### src/rtl/wb_timer.sv
// wb_timer: Wishbone classic slave holding a RISC-V style 64-bit mtime/mtimecmp
// timer with a level interrupt. Every addressed cycle is acked after one wait state.
// Define WB_TIMER_PRESCALE_EN to build the prescale register and prescale counter;
// without it mtime advances on every enabled cycle and offset 0x10 reads as zero.
module wb_timer #(
    parameter int PRESCALE_W = 16
) (
    input  logic        wb_clk_i,
    input  logic        wb_rst_ni,
    input  logic [31:0] wb_adr_i,
    input  logic [31:0] wb_dat_i,
    output logic [31:0] wb_dat_o,
    input  logic [3:0]  wb_sel_i,
    input  logic        wb_we_i,
    input  logic        wb_cyc_i,
    input  logic        wb_stb_i,
    output logic        wb_ack_o,
    output logic        timer_int_o
);

    localparam logic [2:0] REG_MTIME_LO = 3'd0;
    localparam logic [2:0] REG_MTIME_HI = 3'd1;
    localparam logic [2:0] REG_CMP_LO   = 3'd2;
    localparam logic [2:0] REG_CMP_HI   = 3'd3;
    localparam logic [2:0] REG_PRESCALE = 3'd4;
    localparam logic [2:0] REG_CTRL     = 3'd5;

    logic [63:0] mtime;
    logic [63:0] mtime_nxt;
    logic [63:0] mtimecmp;
    logic        en;
    logic        req;
    logic        wr;
    logic [2:0]  reg_sel;
    logic        tick;
    logic [31:0] rd_data;
    logic        unused_adr;

    // Byte-lane merge: lanes with their select bit set take the bus data.
    function automatic logic [31:0] merge_bytes(input logic [31:0] old,
                                                input logic [31:0] data,
                                                input logic [3:0]  lanes);
        logic [31:0] res;
        res = old;
        for (int i = 0; i < 4; i++) begin
            if (lanes[i]) begin
                res[8*i +: 8] = data[8*i +: 8];
            end
        end
        return res;
    endfunction

    // A request is accepted only when no ack is outstanding, so a held strobe
    // during the ack cycle is not seen as a second access.
    assign req     = wb_cyc_i & wb_stb_i & ~wb_ack_o;
    assign wr      = req & wb_we_i;
    assign reg_sel = wb_adr_i[4:2];

    // Only adr[4:2] take part in decoding.
    assign unused_adr = ^{wb_adr_i[31:5], wb_adr_i[1:0]};

`ifdef WB_TIMER_PRESCALE_EN
    logic [PRESCALE_W-1:0] prescale;
    logic [PRESCALE_W-1:0] pre_cnt;

    assign tick = en && (pre_cnt == prescale);

    // Prescale register and divider counter; a prescale write restarts the divider.
    always_ff @(posedge wb_clk_i or negedge wb_rst_ni) begin
        if (!wb_rst_ni) begin
            prescale <= '0;
            pre_cnt  <= '0;
        end else begin
            if (wr && (reg_sel == REG_PRESCALE)) begin
                prescale <= PRESCALE_W'(merge_bytes(32'(prescale), wb_dat_i, wb_sel_i));
                pre_cnt  <= '0;
            end else if (tick) begin
                pre_cnt <= '0;
            end else if (en) begin
                pre_cnt <= pre_cnt + PRESCALE_W'(1);
            end
        end
    end
`else
    logic [PRESCALE_W-1:0] unused_prescale;

    assign unused_prescale = '0;
    assign tick            = en;
`endif

    // Next mtime: a bus write to either half wins over the increment, and the
    // other half keeps its pre-edge value with no carry applied.
    always_comb begin
        mtime_nxt = tick ? (mtime + 64'd1) : mtime;
        if (wr && (reg_sel == REG_MTIME_LO)) begin
            mtime_nxt = {mtime[63:32], merge_bytes(mtime[31:0], wb_dat_i, wb_sel_i)};
        end else if (wr && (reg_sel == REG_MTIME_HI)) begin
            mtime_nxt = {merge_bytes(mtime[63:32], wb_dat_i, wb_sel_i), mtime[31:0]};
        end
    end

    // Timer state: mtime, compare value and enable bit.
    always_ff @(posedge wb_clk_i or negedge wb_rst_ni) begin
        if (!wb_rst_ni) begin
            mtime    <= '0;
            mtimecmp <= '1;
            en       <= 1'b1;
        end else begin
            mtime <= mtime_nxt;
            if (wr && (reg_sel == REG_CMP_LO)) begin
                mtimecmp[31:0] <= merge_bytes(mtimecmp[31:0], wb_dat_i, wb_sel_i);
            end
            if (wr && (reg_sel == REG_CMP_HI)) begin
                mtimecmp[63:32] <= merge_bytes(mtimecmp[63:32], wb_dat_i, wb_sel_i);
            end
            if (wr && (reg_sel == REG_CTRL) && wb_sel_i[0]) begin
                en <= wb_dat_i[0];
            end
        end
    end

    // Read multiplexer on the pre-edge register values; unmapped offsets read 0.
    always_comb begin
        rd_data = '0;
        case (reg_sel)
            REG_MTIME_LO: rd_data = mtime[31:0];
            REG_MTIME_HI: rd_data = mtime[63:32];
            REG_CMP_LO:   rd_data = mtimecmp[31:0];
            REG_CMP_HI:   rd_data = mtimecmp[63:32];
`ifdef WB_TIMER_PRESCALE_EN
            REG_PRESCALE: rd_data = 32'(prescale);
`endif
            REG_CTRL:     rd_data = {31'd0, en};
            default:      rd_data = '0;
        endcase
    end

    // Bus response and interrupt: ack pulse, registered read data, compare level.
    always_ff @(posedge wb_clk_i or negedge wb_rst_ni) begin
        if (!wb_rst_ni) begin
            wb_ack_o    <= 1'b0;
            wb_dat_o    <= '0;
            timer_int_o <= 1'b0;
        end else begin
            wb_ack_o    <= req;
            wb_dat_o    <= req ? rd_data : 32'd0;
            timer_int_o <= (mtime >= mtimecmp);
        end
    end

endmodule

### config.mk
export PLATFORM = asap7
export DESIGN_NAME = wb_timer
export DESIGN_NICKNAME = d
export VERILOG_FILES = /design/src/rtl/wb_timer.sv
export SDC_FILE = /design/constraint.sdc
export NUM_CORES = 1
export LEC_CHECK = 0
export BUFFER_PORTS_ARGS = -buffer_cell BUFx2_ASAP7_75t_R
export CORE_MARGIN = 1.5
export CORE_UTILIZATION = 55
export CORNER = BC
export CTS_CLUSTER_SIZE = 24
export DETAILED_ROUTE_END_ITERATION = 10
export GPL_ROUTABILITY_DRIVEN = 0
export PLACE_DENSITY_LB_ADDON = 0.15
export SLEW_MARGIN = 25
export SYNTH_ARGS = -nofsm -noshare
export SYNTH_HDL_FRONTEND = slang
export SYNTH_SLANG_ARGS = --single-unit
### constraint.sdc
# times in ps, capacitances in fF
create_clock -name wb_clk_i -period 250 [get_ports wb_clk_i]
set_clock_uncertainty 5 [all_clocks]
set_input_delay 12.5 -clock wb_clk_i [delete_from_list [all_inputs] [get_ports wb_clk_i]]
set_output_delay 12.5 -clock wb_clk_i [all_outputs]
set_load 0.5 [all_outputs]
### asap7_excerpts/config.mk
# From asap7/config.mk (excerpt)
# The design's config.mk overrides what is set with ?=.
export DONT_USE_CELLS          = *x1p*_ASAP7* *xp*_ASAP7*
export DONT_USE_CELLS          += SDF* ICG*
export IO_PLACER_H             ?= M4
export IO_PLACER_V             ?= M5
export MIN_ROUTING_LAYER       ?= M2
export MIN_CLK_ROUTING_LAYER   ?= M4
export MAX_ROUTING_LAYER       ?= M7
### asap7_excerpts/tech.lef
# From asap7/lef/asap7_tech_1x_201209.lef (excerpt)
LAYER M2
  TYPE ROUTING ;
  DIRECTION HORIZONTAL ;
  WIDTH 0.018 ;
  PITCH 0.045 0.036 ;
END M2
LAYER M3
  TYPE ROUTING ;
  DIRECTION VERTICAL ;
  PITCH 0.036 ;
  WIDTH 0.018 ;
END M3
LAYER M4
  TYPE ROUTING ;
  DIRECTION HORIZONTAL ;
  PITCH 0.048 ;
  WIDTH 0.024 ;
END M4
LAYER M5
  TYPE ROUTING ;
  DIRECTION VERTICAL ;
  PITCH 0.048 ;
  WIDTH 0.024 ;
END M5
LAYER M6
  TYPE ROUTING ;
  DIRECTION HORIZONTAL ;
  PITCH 0.064 ;
  WIDTH 0.032 ;
END M6
LAYER M7
  TYPE ROUTING ;
  DIRECTION VERTICAL ;
  PITCH 0.064 ;
  WIDTH 0.032 ;
  TYPE ROUTING ;
  DIRECTION VERTICAL ;
END M7
# From asap7/lef/asap7sc7p5t_28_R_1x_220121a.lef (excerpt)
SITE asap7sc7p5t
  CLASS CORE ;
  SIZE 0.054 BY 0.270 ;
END asap7sc7p5t
### asap7_excerpts/setRC.tcl
# From asap7/setRC.tcl (excerpt)
# Resistance in kohm and capacitance in fF, per um of wire. Final timing uses extracted values instead.
set_layer_rc -layer M2 -resistance 4.62311E-02 -capacitance 1.84542E-01
set_layer_rc -layer M3 -resistance 3.63251E-02 -capacitance 1.53955E-01
set_layer_rc -layer M4 -resistance 2.03083E-02 -capacitance 1.89434E-01
set_layer_rc -layer M5 -resistance 1.93005E-02 -capacitance 1.71593E-01
set_layer_rc -layer M6 -resistance 1.18619E-02 -capacitance 1.76146E-01
set_layer_rc -layer M7 -resistance 1.25311E-02 -capacitance 1.47030E-01
set_wire_rc -signal -resistance 3.23151E-02 -capacitance 1.73323E-01
set_wire_rc -clock -resistance 5.13971E-02 -capacitance 1.44549E-01
### asap7_excerpts/cells.lib
/* Excerpt of the cell library that the flow read, with its values unchanged. Cells: for some kinds
   of gate, the type with the most instances after synthesis (run 1). It also covers part of the
   worst setup path after layout (run 1). Delay tables are given for some arcs of that path, cut to
   the rows and columns near its slews and loads. Of an arc's conditions, only those that set its
   delay on the path are kept. All files have the units and conditions of the first. Other cells,
   attributes and tables are omitted. */
/* asap7/lib/NLDM/asap7sc7p5t_AO_RVT_FF_nldm_211120.lib.gz */
library (asap7sc7p5t_AO_RVT_FF_nldm_211120) {
  delay_model : table_lookup;
  capacitive_load_unit (1,ff);
  leakage_power_unit : "1pW";
  time_unit : "1ps";
  voltage_unit : "1V";
  input_threshold_pct_fall : 50;
  input_threshold_pct_rise : 50;
  nom_temperature : 0;
  nom_voltage : 0.77;
  output_threshold_pct_fall : 50;
  output_threshold_pct_rise : 50;
  slew_lower_threshold_pct_fall : 10;
  slew_lower_threshold_pct_rise : 10;
  slew_upper_threshold_pct_fall : 90;
  slew_upper_threshold_pct_rise : 90;
  operating_conditions (PVT_0P77V_0C) {
    process : 1;
    temperature : 0;
    voltage : 0.77;
  }
  lu_table_template (delay_template_7x7_x1) {
    variable_1 : input_net_transition;
    variable_2 : total_output_net_capacitance;
  }
  cell (AO21x1_ASAP7_75t_R) {
    area : 0.08748;
    leakage_power () {
      value : 82.0151;
    }
    pin (Y) {
      direction : output;
      function : "(A1 * A2) + (B)";
      max_capacitance : 46.08;
      timing () {
        related_pin : "A2";
        timing_sense : positive_unate;
        timing_type : combinational;
        cell_fall (delay_template_7x7_x1) {
          index_1 ("5, 10, 20");
          index_2 ("0.72, 1.44");
          values ( \
            "13.5205, 15.6911", \
            "14.8948, 17.0571", \
            "17.4909, 19.6835" \
          );
        }
      }
    }
    pin (A1) {
      direction : input;
      capacitance : 0.620008;
      rise_capacitance : 0.620008;
      fall_capacitance : 0.611597;
    }
    pin (A2) {
      direction : input;
      capacitance : 0.634173;
      rise_capacitance : 0.634173;
      fall_capacitance : 0.634001;
    }
    pin (B) {
      direction : input;
      capacitance : 0.634463;
      rise_capacitance : 0.626818;
      fall_capacitance : 0.634463;
    }
  }
  cell (AOI22x1_ASAP7_75t_R) {
    area : 0.1458;
    pin (Y) {
      direction : output;
      function : "(!A1 * !B1) + (!A1 * !B2) + (!A2 * !B1) + (!A2 * !B2)";
      max_capacitance : 46.08;
      timing () {
        related_pin : "B1";
        timing_sense : negative_unate;
        timing_type : combinational;
        when : "(!A1 * A2 * B2)";
        cell_rise (delay_template_7x7_x1) {
          index_1 ("5, 10, 20");
          index_2 ("0.72, 1.44");
          values ( \
            "9.34232, 11.2018", \
            "10.5773, 12.4419", \
            "12.6833, 14.7445" \
          );
        }
      }
    }
    pin (A1) {
      direction : input;
      capacitance : 1.19891;
      rise_capacitance : 1.19891;
      fall_capacitance : 1.18192;
    }
    pin (A2) {
      direction : input;
      capacitance : 1.33496;
      rise_capacitance : 1.33496;
      fall_capacitance : 1.33453;
    }
    pin (B1) {
      direction : input;
      capacitance : 1.10319;
      rise_capacitance : 1.10246;
      fall_capacitance : 1.10319;
    }
    pin (B2) {
      direction : input;
      capacitance : 1.24856;
      rise_capacitance : 1.23395;
      fall_capacitance : 1.24856;
    }
  }
}
/* asap7/lib/NLDM/asap7sc7p5t_INVBUF_RVT_FF_nldm_220122.lib.gz */
library (asap7sc7p5t_INVBUF_RVT_FF_nldm_211120) {
  lu_table_template (delay_template_7x7_x1) {
    variable_1 : input_net_transition;
    variable_2 : total_output_net_capacitance;
  }
  cell (BUFx3_ASAP7_75t_R) {
    area : 0.08748;
    pin (Y) {
      direction : output;
      function : "A";
      max_capacitance : 92.16;
      timing () {
        related_pin : "A";
        timing_sense : positive_unate;
        timing_type : combinational;
        cell_fall (delay_template_7x7_x1) {
          index_1 ("10, 20, 40");
          index_2 ("1.44, 2.88");
          values ( \
            "13.7892, 15.4008", \
            "16.8735, 18.4813", \
            "21.4569, 23.1935" \
          );
        }
      }
    }
    pin (A) {
      direction : input;
      capacitance : 0.693513;
      rise_capacitance : 0.693366;
      fall_capacitance : 0.693513;
    }
  }
  cell (INVx1_ASAP7_75t_R) {
    area : 0.04374;
    leakage_power () {
      value : 32.6162;
    }
    pin (Y) {
      direction : output;
      function : "!A";
      max_capacitance : 46.08;
    }
    pin (A) {
      direction : input;
      capacitance : 0.683716;
      rise_capacitance : 0.683678;
      fall_capacitance : 0.683716;
    }
  }
}
/* asap7/lib/NLDM/asap7sc7p5t_SIMPLE_RVT_FF_nldm_211120.lib.gz */
library (asap7sc7p5t_SIMPLE_RVT_FF_nldm_250407) {
  lu_table_template (delay_template_7x7) {
    variable_1 : input_net_transition;
    variable_2 : total_output_net_capacitance;
  }
  cell (OR4x2_ASAP7_75t_R) {
    area : 0.11664;
    pin (Y) {
      direction : output;
      function : "(A) + (B) + (C) + (D)";
      max_capacitance : 92.16;
      timing () {
        related_pin : "C";
        timing_sense : positive_unate;
        timing_type : combinational;
        cell_fall (delay_template_7x7) {
          index_1 ("10, 20, 40");
          index_2 ("2.88, 5.76");
          values ( \
            "35.3186, 40.5636", \
            "37.0467, 42.2917", \
            "40.4303, 45.6838" \
          );
        }
      }
    }
    pin (A) {
      direction : input;
      capacitance : 0.656953;
      rise_capacitance : 0.656953;
      fall_capacitance : 0.655805;
    }
    pin (B) {
      direction : input;
      capacitance : 0.61397;
      rise_capacitance : 0.602273;
      fall_capacitance : 0.61397;
    }
    pin (C) {
      direction : input;
      capacitance : 0.611683;
      rise_capacitance : 0.599487;
      fall_capacitance : 0.611683;
    }
    pin (D) {
      direction : input;
      capacitance : 0.629715;
      rise_capacitance : 0.616013;
      fall_capacitance : 0.629715;
    }
  }
}
/* asap7/lib/NLDM/asap7sc7p5t_SEQ_RVT_FF_nldm_220123.lib */
library (asap7sc7p5t_SEQ_RVT_FF_nldm_220123) {
  lu_table_template (delay_template_7x7) {
    variable_1 : input_net_transition;
    variable_2 : total_output_net_capacitance;
  }
  cell (DFFASRHQNx1_ASAP7_75t_R) {
    area : 0.37908;
    leakage_power () {
      value : 190.671;
    }
    pin (QN) {
      direction : output;
      function : "IQN";
      max_capacitance : 46.08;
      timing () {
        related_pin : "CLK";
        timing_sense : non_unate;
        timing_type : rising_edge;
        cell_fall (delay_template_7x7) {
          index_1 ("5, 10, 20, 40");
          index_2 ("0.72, 1.44, 2.88");
          values ( \
            "36.5224, 40.4407, 46.7566", \
            "38.0546, 41.9779, 48.2945", \
            "40.8568, 44.7739, 51.0991", \
            "45.0069, 48.9207, 55.2367" \
          );
        }
      }
    }
    pin (CLK) {
      direction : input;
      capacitance : 0.503152;
      rise_capacitance : 0.503152;
      fall_capacitance : 0.502958;
    }
    pin (D) {
      direction : input;
      capacitance : 0.623429;
      rise_capacitance : 0.623429;
      fall_capacitance : 0.620511;
    }
    pin (RESETN) {
      direction : input;
      capacitance : 0.802909;
      rise_capacitance : 0.802909;
      fall_capacitance : 0.800303;
    }
    pin (SETN) {
      direction : input;
      capacitance : 1.16446;
      rise_capacitance : 1.16211;
      fall_capacitance : 1.16446;
    }
    ff (IQN,IQNN) {
      clear : "!SETN";
      clocked_on : "CLK";
      next_state : "!D";
      preset : "!RESETN";
    }
  }
}
Cells and area after synthesis (run 1), for the excerpt's cell types:

Cells by type
* DFFASRHQNx1: count 163, area of all instances 61.790 um^2
* AO21x1: count 130, area of all instances 11.372 um^2
* INVx1: count 127, area of all instances 5.555 um^2
* AOI22x1: count 13, area of all instances 1.895 um^2
* BUFx3: count 4, area of all instances 0.350 um^2
* OR4x2: count 1, area of all instances 0.117 um^2
* other types (38): count 703, area of all instances 76.326 um^2
* total: count 1141, area of all instances 157.406 um^2

Worst setup path after layout (run 1), arc by arc:

Loads are pin plus wire capacitance. Wire resistance can move a delay away from a plain table lookup.

* path type: register to register
* launch clock arrival: 64.3 ps

Arc by arc
* DFFASRHQNx1: arc CLK->QN, edges rise->fall, input wire delay 0.0 ps, slew at the input 13.5 ps, load capacitance 1.61 fF, cell delay 43.6 ps, arrival at the output 108.0 ps
* OR4x1: arc C->Y, edges fall->fall, input wire delay 0.1 ps, slew at the input 20.1 ps, load capacitance 2.56 fF, cell delay 34.1 ps, arrival at the output 142.2 ps
* OR4x1: arc B->Y, edges fall->fall, input wire delay 0.3 ps, slew at the input 19.8 ps, load capacitance 4.11 fF, cell delay 37.2 ps, arrival at the output 179.7 ps
* OR4x2: arc C->Y, edges fall->fall, input wire delay 1.3 ps, slew at the input 28.8 ps, load capacitance 5.03 fF, cell delay 42.3 ps, arrival at the output 223.3 ps
* BUFx3: arc A->Y, edges fall->fall, input wire delay 0.4 ps, slew at the input 22.5 ps, load capacitance 1.94 fF, cell delay 18.0 ps, arrival at the output 241.6 ps
* OR2x6: arc A->Y, edges fall->fall, input wire delay 0.1 ps, slew at the input 7.2 ps, load capacitance 5.57 fF, cell delay 20.3 ps, arrival at the output 262.0 ps
* OR3x1: arc C->Y, edges fall->fall, input wire delay 0.8 ps, slew at the input 11.4 ps, load capacitance 1.38 fF, cell delay 23.2 ps, arrival at the output 286.0 ps
* AO21x1: arc A2->Y, edges fall->fall, input wire delay 0.1 ps, slew at the input 12.0 ps, load capacitance 1.35 fF, cell delay 17.2 ps, arrival at the output 303.4 ps
* AOI22x1: arc B1->Y, edges fall->rise, input wire delay 0.1 ps, slew at the input 10.4 ps, load capacitance 0.68 fF, cell delay 10.5 ps, arrival at the output 314.0 ps

* data arrival time: 314.1 ps
* required time: 293.3 ps
* slack: -20.8 ps

==> results_dict.tcl, run 1 <==
set metrics [dict create \
    outcome "finished, violations left" \
    violations "setup timing" \
    dr_wl_m4_um 613 \
    synth.distinct_cells 44 \
    final_cells 1803 \
    synthAdderAreaFrac 0.00584 \
    cap_violations 0 \
    area.growth.synth_to_final_pct 28.4 \
    p_sw_mw 1.34 \
    synth_seq_cells 163 \
    yosys.area.top_type "DFFASRHQNx1" \
    synth-simple-area-share 0.155 \
    synth_area_leaders "DFFASRHQNx1 39%, AO21x1 7.2%, OAI22x1 6.1%" \
    timing.final.crit_share 1.08 \
    hold_viol_final 0 \
    grt_usage 0.132 \
    dp_slack_ps -20.1 \
    ys_async_sr_fraction 1.00 \
    cp_data_required_time_ps 293 \
    grt_max_degree 43 \
    cp_top_family "simple AND/OR/NAND/NOR gates" \
    coreArea_um2 283 \
    max_stage_delay_ps 44 \
    synth_compound_area_frac 0.329 \
    grt_pass1_wl_um 6560 \
    dpl_cell_area_um2 181 \
    via_count 14000 \
    tns_ps -322 \
    crit_type "flop to flop" \
    sw_frac_of_total 0.355 \
    start_kind "flop" \
    initial_core_util 0.556 \
    whs_ps 2.75 \
    cp_slowest_cell "DFFASRHQNx1" \
    comb_power_share 0.420 \
    path_buf_inv 1 \
    totalWireLength_um 4300 \
    final_util 0.714 \
    cts_buffer_depth 2 \
    cts_buffers 17 \
    fmax_ghz 3.69 \
    wl_m3_um 2170 \
    cp.arrival_ps 314 \
    rows 62 \
    clkTransAtPathRegs_ps 14 \
    dp.cells 1566 \
    drive_gt1_frac 0.412 \
    grt_pass1_vias 12300 \
    routed_via_density 7.77 \
    syn_area_per_cell_um2 0.138 \
    worst_pin_slew_ps 178 \
    path_cells "OR4x1 -> OR4x1 -> OR4x2 -> BUFx3 -> OR2x6 -> OR3x1 -> AO21x1 -> AOI22x1" \
    crit_path_end_kind "flop" \
    die-area_um2 397 \
    syn_area_um2 157 \
    yosysTopAreaCellShare 0.393 \
    grt_setup_unrepaired "true" \
    io_pins 107 \
    wire_per_inst_um 2.39 \
    cts_tree "built" \
    relSlewSlack 0.444 \
    htree_levels 4 \
    synth_ff_type "DFFASRHQNx1" \
    mostFrequentLayoutCell "BUFx2" \
    drtPass1Iterations 6 \
    stdcell_area_um2 202 \
    clock_latency_ps 66 \
    n_antenna_cell 0 \
    die_x_um 19.9 \
    synthCells 1141 \
    overflow 0 \
    p_per_area_nw_per_um2 18600 \
    power_mw 3.76 \
    drc_errors 0 \
    slew_violations 0 \
    power_leakage_nw 115 \
    ys_warn_count 1 \
    finalSetupViolCount 32 \
    cts.sinks 163 \
    drtIter0Drc 410 \
    port_buffers 77 \
    hold_path.class "input pin to flop" \
    synth_comb_area_leader "compound AO/OA/AOI/OAI gates" \
    dp_hpwl_um 3010 \
    nNetsFinal 1739 \
    irDropWorstVdd_v 0.00677 \
    layout_min_cycle_time_ps 271 \
    clkPwrFrac 0.251 \
    cp_max_fo 6 \
    seq_area_frac_synth 0.393 \
    die_h_um 19.9 \
    clockRootBuffer "BUFx4" \
    antenna_left 0 \
    n_fill_cell 1518 \
    intPower_mw 2.42 \
    m2Wirelength_um 1410 \
    layout_common_cells "268 x BUFx2, 163 x DFFASRHQNx1, 163 x TIEHIx1" \
    synth_xor_area_frac 0.0397 \
    seq_power_share 0.329 \
    setup_ws_ps -20.8 \
    critPathMostFrequentCell "OR4x1" \
]
[worst paths after layout]
kind	from	end	slack, ps	depth (start not counted)
max	mtime[4]	mtime[48]	-21	8
min	wb_stb_i	wb_ack_o	3	4
max reg2reg	mtime[4]	mtime[48]	-21	8
min reg2reg	mtime[29]	mtime[29]	49	2
max in group asynchronous	wb_rst_ni	mtimecmp[60]	114	6
min in group asynchronous	wb_rst_ni	timer_int_o	14	6
[cell type report]
type                            count  area [um2]  area share
Timing Repair Buffer              432        34.9       0.173
Inverter                          127        5.55      0.0275
Tap cell                          124        3.62      0.0179
Multi-Input combinational cell    762        83.7       0.414
Clock buffer                       23        4.59      0.0227
Clock inverter                      9       0.787     0.00389
Tie cell                          163        7.13      0.0353
Sequential cell                   163        61.8       0.306
[per-layer routing]
layer | vias up | share of wire | global-route usage
M1 | 4992 | - | -
M2 | 7581 | 0.33 | 0.318
M3 | 1319 | 0.50 | 0.273
M4 | 112 | 0.14 | 0.0288
M5 | 3 | 0.024 | 0.0247
M6 | 0 | 0.00047 | 0
M7 | - | 0 | 0
[Yosys cell counts (3+ instances only)]
cell and number:
AO32x1 38, AOI21x1 14, OA22x2 7, AND4x1 16, MAJx2 7, AND5x1 4
AND2x2 20, DFFASRHQNx1 163, AO221x1 9, XNOR2x2 37, OA211x2 19, AND3x1 10
AOI22x1 13, OA221x2 3, INVx1 127, OAI21x1 22, OAI22x1 66, OA33x2 3
BUFx3 4, AO21x1 130, NOR2x1 82, OR3x1 53, OA222x2 4, NAND2x1 26
OR5x1 5, BUFx2 79, OR4x1 18, BUFx6f 3, OA21x2 85, AO22x1 30
OR2x2 27
[kinds of logic (layout without fill, tap and decap cells)]
group	after synthesis	after routing
AO/OA/AOI/OAI	449	449
AND/OR/NAND/NOR	267	267
buffers and inverters	215	591
flip-flops	163	163
XOR/XNOR	39	39
adder cells (fa/ha/maj)	7	7
other	1	163
[flip-flops by register name, summed over array words and instances (netlist names)]
signal       flops
mtime           64
timer_int_o      1
wb_ack_o         1
mtimecmp        64
en               1
wb_dat_o        32
[worst min-delay path, delay by kind of cell]
| kind | cells | cell delay, ps |
|---|---|---|
| simple gates | 1 | 14 |
| buf+inv | 3 | 49 |
[timing repair]
action / CTS / global route
setup endpoints to repair: 33 / 72
resized for setup: 5 / 12
pin swaps: 18 / 23
hold buffers: 189 / 3
hold endpoints to repair: 217 / 3
setup buffers: 3 / 10
[power by group through the flow]
| stage | combinational, mW | sequential (mW) | clock (mW) |
|---|---|---|---|
| after detailed placement | 1.43 | 1.25 | 0 |
| final | 1.58 | 1.24 | 0.944 |
| after global routing | 1.63 | 1.25 | 0.974 |
| after CTS | 1.54 | 1.24 | 0.945 |
| after floorplan | 1.04 | 1.28 | 0 |
| after global placement | 1.43 | 1.25 | 0 |
No activity file was read; power rests on OpenSTA's default activity.
==> inputs of run 2 (changes only) <==
Settings changed: ABC_AREA set to 1.
==> results_dict.tcl, run 2 <==
set metrics [dict create \
    port_buffers 77 \
    path_cells "AND3x2 -> BUFx6f -> AND3x1 -> NAND2x1 -> NOR2x1 -> AO21x1" \
    synth.distinct_cells 39 \
    hold_path.class "input pin to asynchronous set/reset pin" \
    drive_gt1_frac 0.298 \
    die-area_um2 436 \
    worst_pin_slew_ps 113 \
    timing.final.crit_share 1.00 \
    ys_warn_count 1 \
    drc_errors 0 \
    cts_tree "built" \
    irDropWorstVdd_v 0.00654 \
    r2r_cells 6 \
    cp_slowest_cell "NAND2x1" \
    clockRootBuffer "BUFx4" \
    relSlewSlack 0.647 \
    rows 65 \
    cp_max_fo 34 \
    area.growth.synth_to_final_pct 20.7 \
    grt_pass1_wl_um 6700 \
    via_count 14000 \
    dp_hpwl_um 3300 \
    crit_type "flop to flop" \
    largest_registers "mtime x64, mtimecmp x64, wb_dat_o x32" \
    nNetsFinal 1895 \
    grt_util_m4 0.0325 \
    antenna_left 0 \
    grt.busiest_layer "M2" \
    io_pins 107 \
    dr_wl_m4_um 571 \
    n_antenna_cell 0 \
    coreArea_um2 313 \
    cts_buffer_depth 2 \
    setup_ws_ps -1.20 \
    crit_cells 6 \
    mostFrequentLayoutCell "INVx1" \
    p_per_area_nw_per_um2 23100 \
    ys_top_cells_by_count "224 x INVx1, 168 x NOR2x1, 163 x DFFASRHQNx1" \
    yosysMostFrequentCell "INVx1" \
    cts_buffers 17 \
    fmax_ghz 3.98 \
    wl_m3_um 2220 \
    rr_endpoint "mtimecmp[6]" \
    m3_usage 0.257 \
    max_stage_delay_ps 50 \
    wire_per_inst_um 2.21 \
    finalSetupViolCount 9 \
    overflow 0 \
    die_h_um 20.9 \
    grt_pass1_vias 12500 \
    layout_min_cycle_time_ps 251 \
    slew_violations 0 \
    grt_util_m2 0.284 \
    synth_ff_type "DFFASRHQNx1" \
    syn_area_um2 176 \
    dpl_cell_area_um2 195 \
    synthCells 1393 \
    syn_area_per_cell_um2 0.126 \
    r2r_start "wb_ack_o" \
    violations "setup timing" \
    grt_max_degree 47 \
    htree_levels 4 \
    drtIter0Drc 246 \
    path_buf_inv 1 \
    reg2reg_slack_ps -1 \
    hold_viol_final 0 \
    yosys.area.top_type "DFFASRHQNx1" \
    stdcell_area_um2 212 \
    totalWireLength_um 4350 \
    power_mw 4.89 \
    routed_via_density 7.13 \
    grt_setup_unrepaired "true" \
    cp_top_family "simple AND/OR/NAND/NOR gates" \
    cp.arrival_ps 296 \
    ys_async_sr_fraction 1.00 \
    layout_common_cells "224 x INVx1, 219 x BUFx2, 167 x NOR2x1" \
    clock_latency_ps 66 \
    cp_data_required_time_ps 295 \
    crit_path_end_kind "flop" \
    synth_area_leaders "DFFASRHQNx1 35%, NOR2x1 8.4%, NAND2x1 7.4%" \
    start_kind "flop" \
    m2Wirelength_um 1480 \
    synth_seq_cells 163 \
    cts.sinks 163 \
    outcome "finished, violations left" \
    initial_core_util 0.562 \
    yosysTopAreaCellShare 0.352 \
    die_x_um 20.9 \
    clkTransAtPathRegs_ps 14 \
    power_leakage_nw 114 \
    drtPass1Iterations 5 \
    cap_violations 0 \
    grt_usage 0.122 \
    seq_area_frac_synth 0.352 \
]
run 2: changes by cell type in the layout (fill, tap and decap cells not counted), moves of 30 or more:
cell	before	now
OAI22x1	66	9
AOI21x1	14	52
NOR2x1	80	167
INVx1	127	224
OR3x1	53	4
OAI21x1	22	65
AND3x1	9	39
AO22x1	30	69
BUFx3	145	89
BUFx2	268	219
NAND2x1	25	148
run 2: final cells by class:
cell class,instances,area [um2]
fill,1751,101
multi-input combinational,934,98.8
sequential,163,61.8
timing repair buffer,316,25.1
inverter,227,9.99
tie,163,7.13
clock buffer,27,5.10
tap,130,3.79
clock inverter,5,0.408
run 2: where the power goes:
part           switching, mW  internal (mW)
combinational           1.39           1.20
sequential             0.252           1.08
clock                  0.387          0.574
total                   2.03           2.86
run 2: cell families (layout without fill, tap and decap cells):
| family | Yosys count | after routing | share of synthesized area |
|---|---|---|---|
| AOI/OAI and AO/OA | 409 | 409 | 0.254 |
| xor gates and xnor gates | 39 | 39 | 0.0356 |
| adders and majority gates | 25 | 25 | 0.0187 |
| buffers and inverters | 295 | 575 | 0.0873 |
| DFF | 163 | 163 | 0.352 |
| other | 1 | 163 | 0.000249 |
| and+or+nand+nor | 461 | 461 | 0.252 |
run 2: how the worst max path moves through the flow:
stage / start / end / slack, ps
final: wb_ack_o / mtimecmp[6] / -1
after global routing: wb_ack_o / mtimecmp[18] / -9
after CTS: wb_ack_o / mtimecmp[17] / -2
after detailed placement: wb_ack_o / mtimecmp[17] / 3
after global placement: mtime[10] / mtime[63] / 5
after floorplan: mtime[1] / mtime[63] / 3
run 2: routing by layer:
layer / share of wire / up-vias
M3: 0.51 / 1031
M5: 0.017 / 0
M4: 0.13 / 80
M6: 0 / 0
M7: 0 / -
M2: 0.34 / 7632
M1: - / 5258
run 2: metrics by stage:
stage	hold WS, ps	util	TNS (ps)	worst slack, ps	cells
floorplan	-18.3	-	0	3.34	1555
global placement	21.2	0.624	0	4.66	1784
detailed placement	19.8	0.624	0	2.96	1784
CTS	0.114	0.675	-22.1	-2.30	1957
global route	0.311	0.678	-266	-9.32	1965
finish	2.49	0.678	-5.14	-1.20	1965
run 2: worst reg2reg max path, stage delays in order, from the launching register on:
cell         delay, ps
DFFASRHQNx1         44
AND3x2              29
BUFx6f              25
AND3x1              45
NAND2x1             51
NOR2x1              22
AO21x1              14
run 2: what timing repair did:
item	CTS	global route
gates resized for setup	0	5
setup buffers	1	8
pin swaps	0	4
hold endpoints to repair	261	0
hold buffers	140	0
endpoints found under the setup margin	22	71
==> inputs of run 3 (changes only) <==
Settings changed: CAP_MARGIN set to 20, RECOVER_POWER set to 50.
==> results_dict.tcl, run 3 (synthesis gave the netlist of run 2 again) <==
set metrics [dict create \
    antenna_left 0 \
    largest_registers "mtime x64, mtimecmp x64, wb_dat_o x32" \
    crit_path_end "mtimecmp[6]" \
    totalWireLength_um 4340 \
    p_sw_mw 2.03 \
    setup_ws_ps -1.87 \
    cts_tree "built" \
    hold_path.class "input pin to flop" \
    relSlewSlack 0.568 \
    layout_common_cells "225 x BUFx2, 224 x INVx1, 167 x NOR2x1" \
    sw_frac_of_total 0.416 \
    drtIter0Drc 241 \
    crit_path_end_kind "flop" \
    seq_power_share 0.273 \
    path_cells "AND3x2 -> BUFx6f -> AND3x1 -> NAND2x1 -> NOR2x1 -> AO21x1" \
    fmax_ghz 3.97 \
    cap_violations 0 \
    cp_data_required_time_ps 295 \
    grt_max_degree 47 \
    drive_gt1_frac 0.298 \
    power_leakage_nw 114 \
    n_fill_cell 1756 \
    routed_via_density 7.11 \
    comb_power_share 0.530 \
    final_util 0.677 \
    r2r_start "wb_ack_o" \
    area.growth.synth_to_final_pct 20.6 \
    start_kind "flop" \
    drtPass1Iterations 4 \
    cts.sinks 163 \
    cp_slowest_cell "NAND2x1" \
    cts_buffer_depth 2 \
    path_buf_inv 1 \
    grt_pass1_wl_um 6700 \
    p_per_area_nw_per_um2 23100 \
    crit_type "flop to flop" \
    crit_cells 6 \
    power_mw 4.89 \
    dr_wl_m4_um 563 \
    whs_ps 3.51 \
    clockRootBuffer "BUFx4" \
    timing.final.crit_share 1.01 \
    io_pins 107 \
    hold_viol_final 0 \
    initial_core_util 0.562 \
    layout_min_cycle_time_ps 252 \
    irDropWorstVdd_v 0.00652 \
    via_count 14000 \
    grt_pass1_vias 12500 \
    rr_endpoint "mtimecmp[6]" \
    r2r_cells 6 \
    wire_per_inst_um 2.21 \
    n_antenna_cell 0 \
    cp.arrival_ps 296 \
    clock_latency_ps 65 \
    overflow 0 \
    cp_top_family "simple AND/OR/NAND/NOR gates" \
    die-area_um2 436 \
    worst_pin_slew_ps 138 \
    finalSetupViolCount 10 \
    m2Wirelength_um 1490 \
    outcome "finished, violations left" \
    die_x_um 20.9 \
    mostFrequentLayoutCell "BUFx2" \
    intPower_mw 2.86 \
    rows 65 \
    wl_m3_um 2210 \
    nNetsFinal 1895 \
    cp_max_fo 34 \
    slew_violations 0 \
    drc_errors 0 \
    die_h_um 20.9 \
    cts_buffers 17 \
    tns_ps -11.7 \
    grt_usage 0.122 \
    dp_hpwl_um 3300 \
    htree_levels 4 \
    clkTransAtPathRegs_ps 14 \
    violations "setup timing" \
    max_stage_delay_ps 51 \
    reg2reg_slack_ps -2 \
    coreArea_um2 313 \
    grt_setup_unrepaired "true" \
    port_buffers 77 \
    clkPwrFrac 0.196 \
    hold_depth 5 \
    startpoint "wb_ack_o" \
]
[run 3: changes by cell type in the layout (fill, tap and decap cells not counted)]
cell	before	now
BUFx3	89	87
BUFx4	2	1
BUFx6f	10	7
BUFx2	219	225
[run 3: stage by stage]
stage          cells  setup slack (ps)  area (um2)
6_report        1965             -1.87         212
4_1_cts         1957             -2.30         211
3_3_place_gp    1784              4.66         195
2_1_floorplan   1555              3.34         183
5_1_grt         1965             -9.32         212
3_5_place_dp    1784              2.96         195
[run 3: how the worst min path moves through the flow]
stage	end	slack [ps]	start
final	mtimecmp[41]	4	wb_sel_i[1]
after global routing	mtimecmp[8]	0.3	wb_sel_i[1]
after detailed placement	mtime[5]	20	wb_rst_ni
after global placement	mtime[4]	21	wb_rst_ni
after CTS	mtime[49]	0.1	wb_sel_i[2]
after floorplan	en	-18	wb_rst_ni
[run 3: power by group through the flow]
stage / Sequential, mW / Combinational (mW) / Clock (mW)
after floorplan: 1.34 / 2.04 / 0
after global routing: 1.35 / 2.70 / 0.997
final: 1.33 / 2.59 / 0.961
after detailed placement: 1.35 / 2.47 / 0
after CTS: 1.33 / 2.58 / 0.965
after global placement: 1.35 / 2.45 / 0
[run 3: cell type report]
cell class / instances / area, um2 / area share
Sequential cell: 163 / 61.8 / 0.292
Inverter: 227 / 9.99 / 0.0472
Clock inverter: 5 / 0.408 / 0.00193
Tap cell: 130 / 3.79 / 0.0179
Clock buffer: 27 / 5.10 / 0.0241
Multi-Input combinational cell: 934 / 98.8 / 0.466
Timing Repair Buffer: 316 / 24.8 / 0.117
Tie cell: 163 / 7.13 / 0.0337
[run 3: layer usage]
metal / share of wire / GRT usage / vias to the layer above
M5: 0.018 / 0.0202 / 0
M1: - / - / 5257
M6: 0 / 0 / 0
M7: 0 / 0 / -
M2: 0.34 / 0.284 / 7634
M3: 0.51 / 0.257 / 994
M4: 0.13 / 0.0325 / 80
[run 3: timing repair]
| item | 4_1_cts | 5_1_grt |
|---|---|---|
| setup buffers | 1 | 8 |
| setup endpoints to repair | 22 | 71 |
| resized for setup | 0 | 5 |
| gates cloned | 0 | 0 |
| endpoints found under the hold margin | 261 | 0 |
| hold buffers | 140 | 0 |
| pin swaps | 0 | 4 |
[run 3: worst min-delay path: stages]
cell and delay, ps:
BUFx2 11, BUFx2 17, BUFx2 20, AND3x1 14, AO21x1 12
